===== src/rtl/ch_serializer.sv =====
// Wide-word to narrow-beat serializer: 1-cycle latency from input handshake to first beat, and no bubble between words.
// Output beat is held stable while io_out_ready is low. Optional io_out_parity port is enabled by defining CH_SERIALIZER_PARITY_EN.
module ch_serializer #(
  parameter int DATA_W    = 4,
  parameter int BEATS     = 4,
  parameter int LSB_FIRST = 1
) (
  input  logic                     clk,
  input  logic                     reset,
  input  logic                     io_in_valid,
  input  logic [DATA_W*BEATS-1:0]  io_in_data,
  output logic                     io_in_ready,
  output logic                     io_out_valid,
  output logic [DATA_W-1:0]        io_out_data,
  output logic                     io_out_last,
  input  logic                     io_out_ready
`ifdef CH_SERIALIZER_PARITY_EN
  ,
  output logic                     io_out_parity
`endif
);

  localparam int W     = DATA_W * BEATS;
  localparam int CNT_W = $clog2(BEATS);
  localparam logic [CNT_W-1:0] LAST_CNT = CNT_W'(BEATS - 1);

  typedef enum logic {
    ST_IDLE = 1'b0,
    ST_SEND = 1'b1
  } state_t;

  state_t           r_state;
  state_t           w_state_nxt;
  logic [W-1:0]     r_shift;
  logic [W-1:0]     w_shift_nxt;
  logic [CNT_W-1:0] r_cnt;
  logic [CNT_W-1:0] w_cnt_nxt;
  logic             w_in_fire;
  logic             w_out_fire;
  logic [W-1:0]     w_shift_adv;

  always_ff @(posedge clk or posedge reset) begin
    if (reset) begin
      r_state <= ST_IDLE;
      r_shift <= '0;
      r_cnt   <= '0;
    end else begin
      r_state <= w_state_nxt;
      r_shift <= w_shift_nxt;
      r_cnt   <= w_cnt_nxt;
    end
  end

  // Shift toward whichever end io_out_data is taken from.
  always_comb begin
    if (LSB_FIRST != 0) w_shift_adv = r_shift >> DATA_W;
    else                w_shift_adv = r_shift << DATA_W;
  end

  always_comb begin
    w_in_fire   = io_in_valid && io_in_ready;
    w_out_fire  = io_out_valid && io_out_ready;
    w_state_nxt = r_state;
    w_shift_nxt = r_shift;
    w_cnt_nxt   = r_cnt;
    case (r_state)
      ST_IDLE: begin
        if (w_in_fire) begin
          w_shift_nxt = io_in_data;
          w_cnt_nxt   = '0;
          w_state_nxt = ST_SEND;
        end
      end
      ST_SEND: begin
        if (w_out_fire) begin
          if (r_cnt != LAST_CNT) begin
            w_shift_nxt = w_shift_adv;
            w_cnt_nxt   = r_cnt + CNT_W'(1);
          end else if (w_in_fire) begin
            w_shift_nxt = io_in_data;
            w_cnt_nxt   = '0;
          end else begin
            w_state_nxt = ST_IDLE;
          end
        end
      end
      default: w_state_nxt = ST_IDLE;
    endcase
  end

  // io_in_ready depends combinationally on io_out_ready so a new word can load on the last beat.
  always_comb begin
    io_out_valid = (r_state == ST_SEND);
    io_out_last  = (r_state == ST_SEND) && (r_cnt == LAST_CNT);
    io_in_ready  = (r_state == ST_IDLE) || (io_out_last && io_out_ready);
    if (LSB_FIRST != 0) io_out_data = r_shift[DATA_W-1:0];
    else                io_out_data = r_shift[W-1 -: DATA_W];
`ifdef CH_SERIALIZER_PARITY_EN
    io_out_parity = io_out_valid ? ^io_out_data : 1'b0;
`endif
  end

endmodule


===== config.mk =====
export PLATFORM = ihp-sg13g2
export DESIGN_NAME = ch_serializer
export DESIGN_NICKNAME = d
export VERILOG_FILES = /design/src/rtl/ch_serializer.sv
export SDC_FILE = /design/constraint.sdc
export NUM_CORES = 1
export LEC_CHECK = 0
export BUFFER_PORTS_ARGS = -buffer_cell sg13g2_buf_2
export CORE_MARGIN = 20
export CORE_UTILIZATION = 30
export CTS_CLUSTER_DIAMETER = 150
export CTS_CLUSTER_SIZE = 5
export DETAILED_ROUTE_END_ITERATION = 6
export GPL_TIMING_DRIVEN = 1
export PLACE_DENSITY = 0.6
export SYNTH_ARGS = -nofsm -noshare
export SYNTH_HDL_FRONTEND = slang
export SYNTH_SLANG_ARGS = --single-unit

===== constraint.sdc =====
create_clock -name clk -period 1 [get_ports clk]
set_input_delay 0.1 -clock clk [delete_from_list [all_inputs] [get_ports clk]]
set_output_delay 0.1 -clock clk [all_outputs]
set_load 0.005 [all_outputs]

==> results.ini, run 1 <==
[outcome]
outcome=completed

[finish]
drive_above_1_share_pct=32.3
fillers=365
fin_nets=151
layout_common_cells=buf_2, dfrbpq_1, inv_1
area_growth_pct=15.6
final_common_cell=buf_2
final_cells=130
antenna_cells=0

[floorplanning]
die_x_um=116
tapCellCount=0
fp-row-count=19
core_area_um2=5410
ioPinCount=27
start_util_pct=31.8
die-height_um=116
dieArea_um2=13400

[clocking]
cts_tree=built
clk_pin_slew_ns=0.04
cts_made_buffers=5
clock_path_buffers=2
root_buffer=buf_4
clk_latency_ns=0.18
cts_max_level=2
cts_sinks=19
cts_hold_buf=0

[logic_synthesis]
synth_seq_cells=19
ys_seq_area_share_pct=54.1
synth_area_per_cell_um2=18.5
synthMuxAreaShare_pct=1.05
syn-num-nets=113
synth_comb_area_leader=compound AO/OA/AOI/OAI gates
synth_xor_area_share_pct=0
ys_types=17
synth_compound_area_share_pct=22.3
yosys_warnings=1
syn_inst=93
syn-cell-area_um2=1720
yosys.area_share.simple_pct=7.17

[worst_setup_path]
end_kind=register
crit_chain=mux2_1 -> o21ai_1 -> buf_2 -> buf_1 -> a221oi_1 -> a21oi_1
start_kind=register
cp.arrival_ns=1.01
rrSetupSlack_ns=0.05
critical_path_class=register to register
slowest_stage=dfrbpq_1
crit_required_ns=1.06
crit_fanout=6
max_stage_delay_ns=0.20

[drt]
first_pass_iters=2
dr_wl_metal4_um=7
via_per_inst=5.80
wl_metal3_um=1500
wire_per_inst_um=25.0
final_antenna_net_count=0
wl_metal2_um=1740
vias=754
drt_drc_violations_left=0
wirelength_um=3240
drt_iter0_drc=39

[power_and_ir_drop]
sequentialPowerShare_pct=61.0
clkPwrFrac_pct=13.5
switching_share_pct=24.1
p_int_uw=1980
p_comb_share_pct=25.4
p_sw_uw=627
ir_drop_uv=7310
p_per_area_nw_per_um2=1310
power_leakage_uw=0.221

[timing]
finalCriticalPeriod_ns=0.950
fin_crit_sh_pct=95.0
fanout_violations=0
final.setup.tns_ns=0
hold_violations=0
fmax_ghz=1.05
setup_viol=0
relSlewSlack_pct=91.0
drv_slew=0
worst-slew-pin-transition_ns=0.225
fin_skew_ns=0.00387

[place]
gp_congestion=0.503
io_buffer_count=26
place_hpwl_um=2570
place_inst=122

[global_routing]
grt_pass1_wl_um=5100
grt_pass1_vias=837
gr-usage-all-layers_pct=3.46
overflow=0
grt_max_degree=9
antenna_found_initial=0

[hold_path]
hold_path.class=primary input to register

[run]
cap_violations=0

## path summary, 6_finish.rpt
path	from	endpoint	cells after the start
worst max register to register	io_out_valid	r_shift[4]	6
min in group asynchronous	reset	r_cnt[1]	2
max in group asynchronous	reset	r_shift[4]	3
worst min-delay path	io_in_data[3]	r_shift[3]	3
worst min register to register	r_shift[5]	r_shift[5]	2
worst max-delay path	io_out_valid	r_shift[4]	6
## critical path: cells and delay by family (launching register included)
kind	cells	cell delay, ns
mux	1	0.17
flops	1	0.20
buf+inv	2	0.26
compound gates	3	0.20
## kinds of logic after synthesis
kind of cell,count (synthesis)
AOI/OAI and AO/OA,33
buffers and inverters,26
DFF,19
and+or+nand+nor,14
muxes,1
## flip-flops by register name (all words and copies together) (netlist names)
| name | flops |
|---|---|
| io_out_valid | 1 |
| r_shift | 16 |
| r_cnt | 2 |
## area by class of cell
type / count / area (um^2) / area share, %
Clock inverter: 1 / 5.44 / 0.273
Sequential cell: 19 / 933 / 46.9
Multi-Input combinational cell: 48 / 530 / 26.6
Timing Repair Buffer: 41 / 363 / 18.2
Clock buffer: 5 / 72.6 / 3.65
Inverter: 16 / 87.1 / 4.38
## synth_stat cells
master     n  area share [%]
dfrbpq_1  19              54
inv_1     16             5.1
a21oi_1   12             6.3
a221oi_1  12              10
and2_1     5             2.6
nand2_1    5             2.1
a21o_1     4             3.0
buf_1      4             1.7
buf_8      4             5.5
o21ai_1    4             2.1
nand3_1    2             1.1
a21oi_2    1            0.84
and4_2     1            0.95
buf_16     1             2.6
buf_2      1            0.53
mux2_1     1             1.1
nor2_1     1            0.42
## through the flow
step                      utilization [%]  setup WS, ns  hold WS (ns)  total power [uW]  area (um^2)
after floorplan                         -         0.103         0.205              2090         1720
after global placement               34.9        0.0490         0.278              2210         1890
after detailed placement             34.9       0.00632         0.281              2240         1890
after CTS                            36.5        0.0296        0.0852              2610         1980
after global routing                 36.8    -0.0000121        0.0957              2740         1990
final                                36.8        0.0497        0.0911              2600         1990
## metal layers
metal / vias to the layer above / share of wire (%) / GRT usage (%)
Metal5: - / 0 / 0
Metal4: 0 / 0.22 / 0
Metal3: 4 / 46 / 5.78
Metal2: 341 / 54 / 8.38
Metal1: 409 / - / -
## power by group through the flow
stage	combinational, uW	clock (uW)	sequential [uW]
floorplan	518	0	1570
global placement	627	0	1580
detailed placement	645	0	1590
CTS	661	361	1590
global route	744	385	1620
finish	662	352	1590
## repair_timing
action,in CTS,in global routing
resized for setup,1,3
pin swaps,1,1
setup buffers,1,1
endpoints found under the setup margin,3,11
cloned,0,0
(Power assumes the default switching activity.)
==> inputs of run 2 (changes only) <==
==> constraint.sdc (replaced) <==
create_clock -name clk -period 1.2 [get_ports clk]
set_input_delay 0.12 -clock clk [delete_from_list [all_inputs] [get_ports clk]]
set_output_delay 0.12 -clock clk [all_outputs]
set_load 0.005 [all_outputs]
==> results.ini, run 2 (same netlist as run 1, synthesis figures left out) <==
[outcome]
outcome=completed  ; unchanged

[power_and_ir_drop]
fin_total_pwr_uw=2110  ; was 2600 uW
ir_drop_uv=5610  ; was 7310 uV
clkPwrFrac_pct=13.8  ; was 13.5%
p_int_uw=1620  ; was 1980 uW
p_comb_share_pct=23.6  ; was 25.4%
switching_share_pct=23.4  ; was 24.1%
p_sw_uw=494  ; was 627 uW
sequentialPowerShare_pct=62.6  ; was 61.0%
power_leakage_uw=0.221  ; about the same
p_per_area_nw_per_um2=1080  ; was 1310 nW/um^2

[timing]
relSlewSlack_pct=90.9  ; was 91.0%
drv_slew=0  ; unchanged
fin_crit_sh_pct=85.1  ; was 95.0%
final.setup.tns_ns=0  ; unchanged
finalCriticalPeriod_ns=1.02  ; was 0.950 ns
hold_violations=0  ; unchanged
rsz0062_at_grt=false
fmax_ghz=0.979  ; was 1.05 GHz
setup_viol=0  ; unchanged
fin_skew_ns=0.00331  ; was 0.00387 ns
fanout_violations=0  ; unchanged
worst-slew-pin-transition_ns=0.227  ; was 0.225 ns
timing.final.ws_setup_ns=0.179  ; was 0.0497 ns

[drt]
drt_iter0_drc=32  ; was 39
wirelength_um=3020  ; was 3240 um
drt_drc_violations_left=0  ; unchanged
vias=739  ; was 754
wire_per_inst_um=24.0  ; was 25.0 um
final_antenna_net_count=0  ; unchanged
first_pass_iters=4  ; was 2
via_per_inst=5.87  ; was 5.80

[finish]
largest_reg_flops=16  ; unchanged
fillers=380  ; was 365
regArea_um2=931  ; was 933 um^2
area_growth_pct=13.0  ; was 15.6%
drive_above_1_share_pct=29.4  ; was 32.3%
fin_nets=147  ; was 151
design_area_um2=1950  ; was 1990 um^2
final_common_cell=buf_2  ; unchanged
multi_input_area_um2=526  ; was 530 um^2
antenna_cells=0  ; unchanged
top_register=r_shift  ; unchanged
layout_common_cells=buf_2, dfrbpq_1, inv_1  ; unchanged

[clocking]
cts_tree=built  ; unchanged
clk_latency_ns=0.18  ; about the same
cts_made_buffers=5  ; unchanged
cts_sinks=19  ; unchanged
cts_max_level=2  ; unchanged
clk_pin_slew_ns=0.04  ; about the same
clock_path_buffers=2  ; unchanged
root_buffer=buf_4  ; unchanged
cts_hold_buf=0  ; unchanged

[worst_setup_path]
slowest_stage=dfrbpq_1  ; unchanged
crit_chain=nand2_1 -> o21ai_1 -> buf_2 -> buf_2 -> a221oi_1 -> a21oi_1  ; was mux2_1 -> o21ai_1 -> buf_2 -> buf_1 -> a221oi_1 -> a21oi_1
crit_required_ns=1.25  ; was 1.06 ns
cp_num_buf_inv=2  ; unchanged
crit_fanout=8  ; was 6
crit_family=buffers and inverters  ; unchanged
max_stage_delay_ns=0.23  ; was 0.20 ns
r2r_start=r_cnt[0]  ; was io_out_valid
crit_top_cell=buf_2
cp.arrival_ns=1.08  ; was 1.01 ns
start_kind=register  ; unchanged
crit_start=r_cnt[0]  ; was io_out_valid
critical_path_class=register to register  ; unchanged
end_kind=register  ; unchanged

[floorplanning]
die_x_um=116  ; unchanged
dieArea_um2=13400  ; unchanged
ioPinCount=27  ; unchanged
core_area_um2=5410  ; unchanged
tapCellCount=0  ; unchanged
die-height_um=116  ; unchanged
fp-row-count=19  ; unchanged
start_util_pct=31.8  ; unchanged

[place]
placed_cell_area_um2=1860  ; was 1890 um^2
gp_congestion=0.500  ; was 0.503
place_hpwl_um=2430  ; was 2570 um
pre_cts_slack_ns=0.130  ; was 0.00632 ns
io_buffer_count=26  ; unchanged

[global_routing]
gr-usage-all-layers_pct=3.34  ; was 3.46%
grt_pass1_wl_um=4800  ; was 5100 um
overflow=0  ; unchanged
grt_pass1_vias=811  ; was 837
grt_max_degree=9  ; unchanged
antenna_found_initial=0  ; unchanged

[run]
cap_violations=0  ; unchanged

[hold_path]
min_from=io_in_data[3]  ; unchanged
hold_path.class=primary input to register  ; unchanged

run 2: final timing paths:
path,end,slack [ns],cells past startpoint
worst max-delay path,r_shift[10],0.18,6
worst min-delay path,r_shift[3],0.11,3
worst max register to register,r_shift[10],0.18,6
worst min register to register,r_shift[0],0.29,2
max in group asynchronous,r_shift[8],0.67,3
min in group asynchronous,r_cnt[1],0.24,2
run 2: tightest hold or removal path, stage by stage:
cell,delay (ns)
buf_2,0.06
inv_1,0.03
a221oi_1,0.06
run 2: stage by stage:
| step | std cells | hold WS (ns) | util, % |
|---|---|---|---|
| floorplan | 93 | 0.225 | - |
| global placement | 120 | 0.276 | 34.4 |
| detailed placement | 120 | 0.279 | 34.4 |
| CTS | 126 | 0.102 | 35.9 |
| global route | 126 | 0.121 | 35.9 |
| finish | 126 | 0.110 | 35.9 |
run 2: power groups by stage:
stage,sequential [uW],combinational [uW],clock (uW)
after global placement,1320,493,0
after CTS,1320,504,301
after floorplan,1310,431,0
final,1320,499,291
after global routing,1340,572,318
after detailed placement,1330,502,0
run 2: routing by layer:
layer	share of wire (%)	track usage (%)	wire, um
Metal5	0	0	0
Metal4	0.60	0	18
Metal3	48	5.59	1450
Metal2	51	8.06	1550
run 2: what timing repair did:
item	in CTS	in global routing
setup buffers	0	0
endpoints found under the setup margin	0	5
resized for setup	0	2
run 2: final cells by class:
cell class                 count  share of cell area, %
timing repair buffer          37                   16.6
clock buffer                   5                   3.73
clock inverter                 1                  0.280
sequential                    19                   47.9
multi-input combinational     48                   27.1
inverter                      16                   4.48
==> inputs of run 3 (changes only) <==
--- a/config.mk
+++ b/config.mk
@@ -5,7 +5,7 @@
 export SDC_FILE = /design/constraint.sdc
 export NUM_CORES = 1
 export LEC_CHECK = 0
-export BUFFER_PORTS_ARGS = -buffer_cell sg13g2_buf_2
+export BUFFER_PORTS_ARGS = -buffer_cell sg13g2_buf_4
 export CORE_MARGIN = 20
 export CORE_UTILIZATION = 30
 export CTS_CLUSTER_DIAMETER = 150
==> results.ini, run 3 (same netlist as run 1, synthesis figures left out) <==
[floorplanning]
tapCellCount=0  ; unchanged
die_x_um=116  ; unchanged
ioPinCount=27  ; unchanged
dieArea_um2=13400  ; unchanged
core_area_um2=5410  ; unchanged
fp-row-count=19  ; unchanged
start_util_pct=31.8  ; unchanged
die-height_um=116  ; unchanged

[worst_setup_path]
crit_start=r_cnt[0]  ; unchanged
cp.arrival_ns=1.12  ; was 1.08 ns
crit_required_ns=1.26  ; was 1.25 ns
r2r_start=r_cnt[0]  ; unchanged
crit_fanout=7  ; was 8
critical_path_class=register to register  ; unchanged
reg2reg_to=r_shift[2]  ; was r_shift[10]
rrSetupSlack_ns=0.14  ; was 0.18 ns
end_kind=register  ; unchanged
start_kind=register  ; unchanged
r2r.worst_path.cells=5  ; was 6

[finish]
utilization_pct=38.3  ; was 35.9%
largest_reg_flops=16  ; unchanged
final_common_cell=buf_4  ; was buf_2
drive_above_1_share_pct=26.4  ; was 29.4%
final_cells=125  ; was 126
fin_nets=146  ; was 147
top_register=r_shift  ; unchanged
design_area_um2=2070  ; was 1950 um^2
area_growth_pct=20.3  ; was 13.0%
antenna_cells=0  ; unchanged
layout_common_cells=buf_4, dfrbpq_1, inv_1  ; was buf_2, dfrbpq_1, inv_1
fillers=352  ; was 380

[power_and_ir_drop]
p_per_area_nw_per_um2=1040  ; was 1080 nW/um^2
power_leakage_uw=0.219  ; was 0.221 uW
ir_drop_uv=5980  ; was 5610 uV

[place]
place_hpwl_um=2530  ; was 2430 um
gp_congestion=0.507  ; was 0.500
io_buffer_count=26  ; unchanged
place_inst=119  ; was 120
pre_cts_slack_ns=0.152  ; was 0.130 ns
placed_cell_area_um2=1990  ; was 1860 um^2

[global_routing]
gr-usage-all-layers_pct=3.50  ; was 3.34%
grt_pass1_vias=830  ; was 811
grt_pass1_wl_um=5050  ; was 4800 um
antenna_found_initial=0  ; unchanged
grt_max_degree=9  ; unchanged
overflow=0  ; unchanged

[clocking]
cts_sinks=19  ; unchanged
cts_hold_buf=0  ; unchanged
root_buffer=buf_4  ; unchanged
cts_max_level=2  ; unchanged
clk_latency_ns=0.19  ; was 0.18 ns
clock_path_buffers=2  ; unchanged
cts_tree=built  ; unchanged
cts_made_buffers=5  ; unchanged
clk_pin_slew_ns=0.04  ; about the same
cts_resized=0  ; unchanged
postCtsSetupRepairBufs=0  ; unchanged

[hold_path]
hold_path.class=primary input to register  ; unchanged
min_from=io_in_data[3]  ; unchanged
whs_endpoint=r_shift[3]  ; unchanged
holdPathStages=3  ; unchanged

[timing]
fanout_violations=0  ; unchanged
fin_crit_sh_pct=88.2  ; was 85.1%
relSlewSlack_pct=91.3  ; was 90.9%
final.setup.tns_ns=0  ; unchanged
hold_violations=0  ; unchanged
drv_slew=0  ; unchanged
fmax_ghz=0.945  ; was 0.979 GHz
finalCriticalPeriod_ns=1.06  ; was 1.02 ns
fin_skew_ns=0.00453  ; was 0.00331 ns
worst-slew-pin-transition_ns=0.219  ; was 0.227 ns
setup_viol=0  ; unchanged
rsz0062_at_grt=false  ; unchanged
timing.final.ws_setup_ns=0.141  ; was 0.179 ns

[drt]
wirelength_um=3100  ; was 3020 um
dr_wl_metal4_um=15  ; was 18 um
first_pass_iters=4  ; unchanged
final_antenna_net_count=0  ; unchanged
via_per_inst=5.91  ; was 5.87
wl_metal3_um=1520  ; was 1450 um
wire_per_inst_um=24.8  ; was 24.0 um
vias=739  ; unchanged
wl_metal2_um=1560  ; was 1550 um
drt_drc_violations_left=0  ; unchanged
drt_iter0_drc=31  ; was 32

[outcome]
outcome=completed  ; unchanged

[run]
cap_violations=0  ; unchanged

[run 3: cell count changes in the layout (fill, tap and decap cells not counted), sizes merged]
cell  before  now
buf       42   41
[run 3: layer usage]
layer / share of wire (%) / vias to the layer above / track usage (%)
Metal2: 50 / 332 / 7.78
Metal5: 0 / - / 0
Metal4: 0.48 / 0 / 0
Metal3: 49 / 6 / 6.35
Metal1: - / 401 / -
[run 3: through the flow]
step | power (uW) | hold WS [ns]
floorplan | 1740 | 0.225
global placement | 1860 | 0.277
detailed placement | 1880 | 0.282
CTS | 2190 | 0.104
global route | 2290 | 0.104
finish | 2160 | 0.109
[run 3: final cells by class]
type | instances | area [um^2] | area share, %
Clock inverter | 1 | 5.44 | 0.263
Timing Repair Buffer | 36 | 450 | 21.7
Inverter | 16 | 87.1 | 4.20
Clock buffer | 5 | 72.6 | 3.50
Sequential cell | 19 | 931 | 44.9
Multi-Input combinational cell | 48 | 526 | 25.4
[run 3: where the power goes]
group,switching (uW),internal (uW)
clock network,139,155
registers,100,1230
logic,261,277
total,500,1660
[run 3: critical path: stages (launching register included)]
cell and delay (ns):
dfrbpq_1 0.23, nand3_1 0.13, a21oi_2 0.18, buf_1 0.19, a221oi_1 0.12, a21oi_1 0.08
[run 3: worst max-delay path by stage]
stage / endpoint / slack, ns
after floorplan: r_shift[0] / 0.30
after global placement: r_shift[5] / 0.22
after detailed placement: r_shift[2] / 0.15
after CTS: r_shift[1] / 0.14
after global routing: r_shift[7] / 0.05
final: r_shift[2] / 0.14
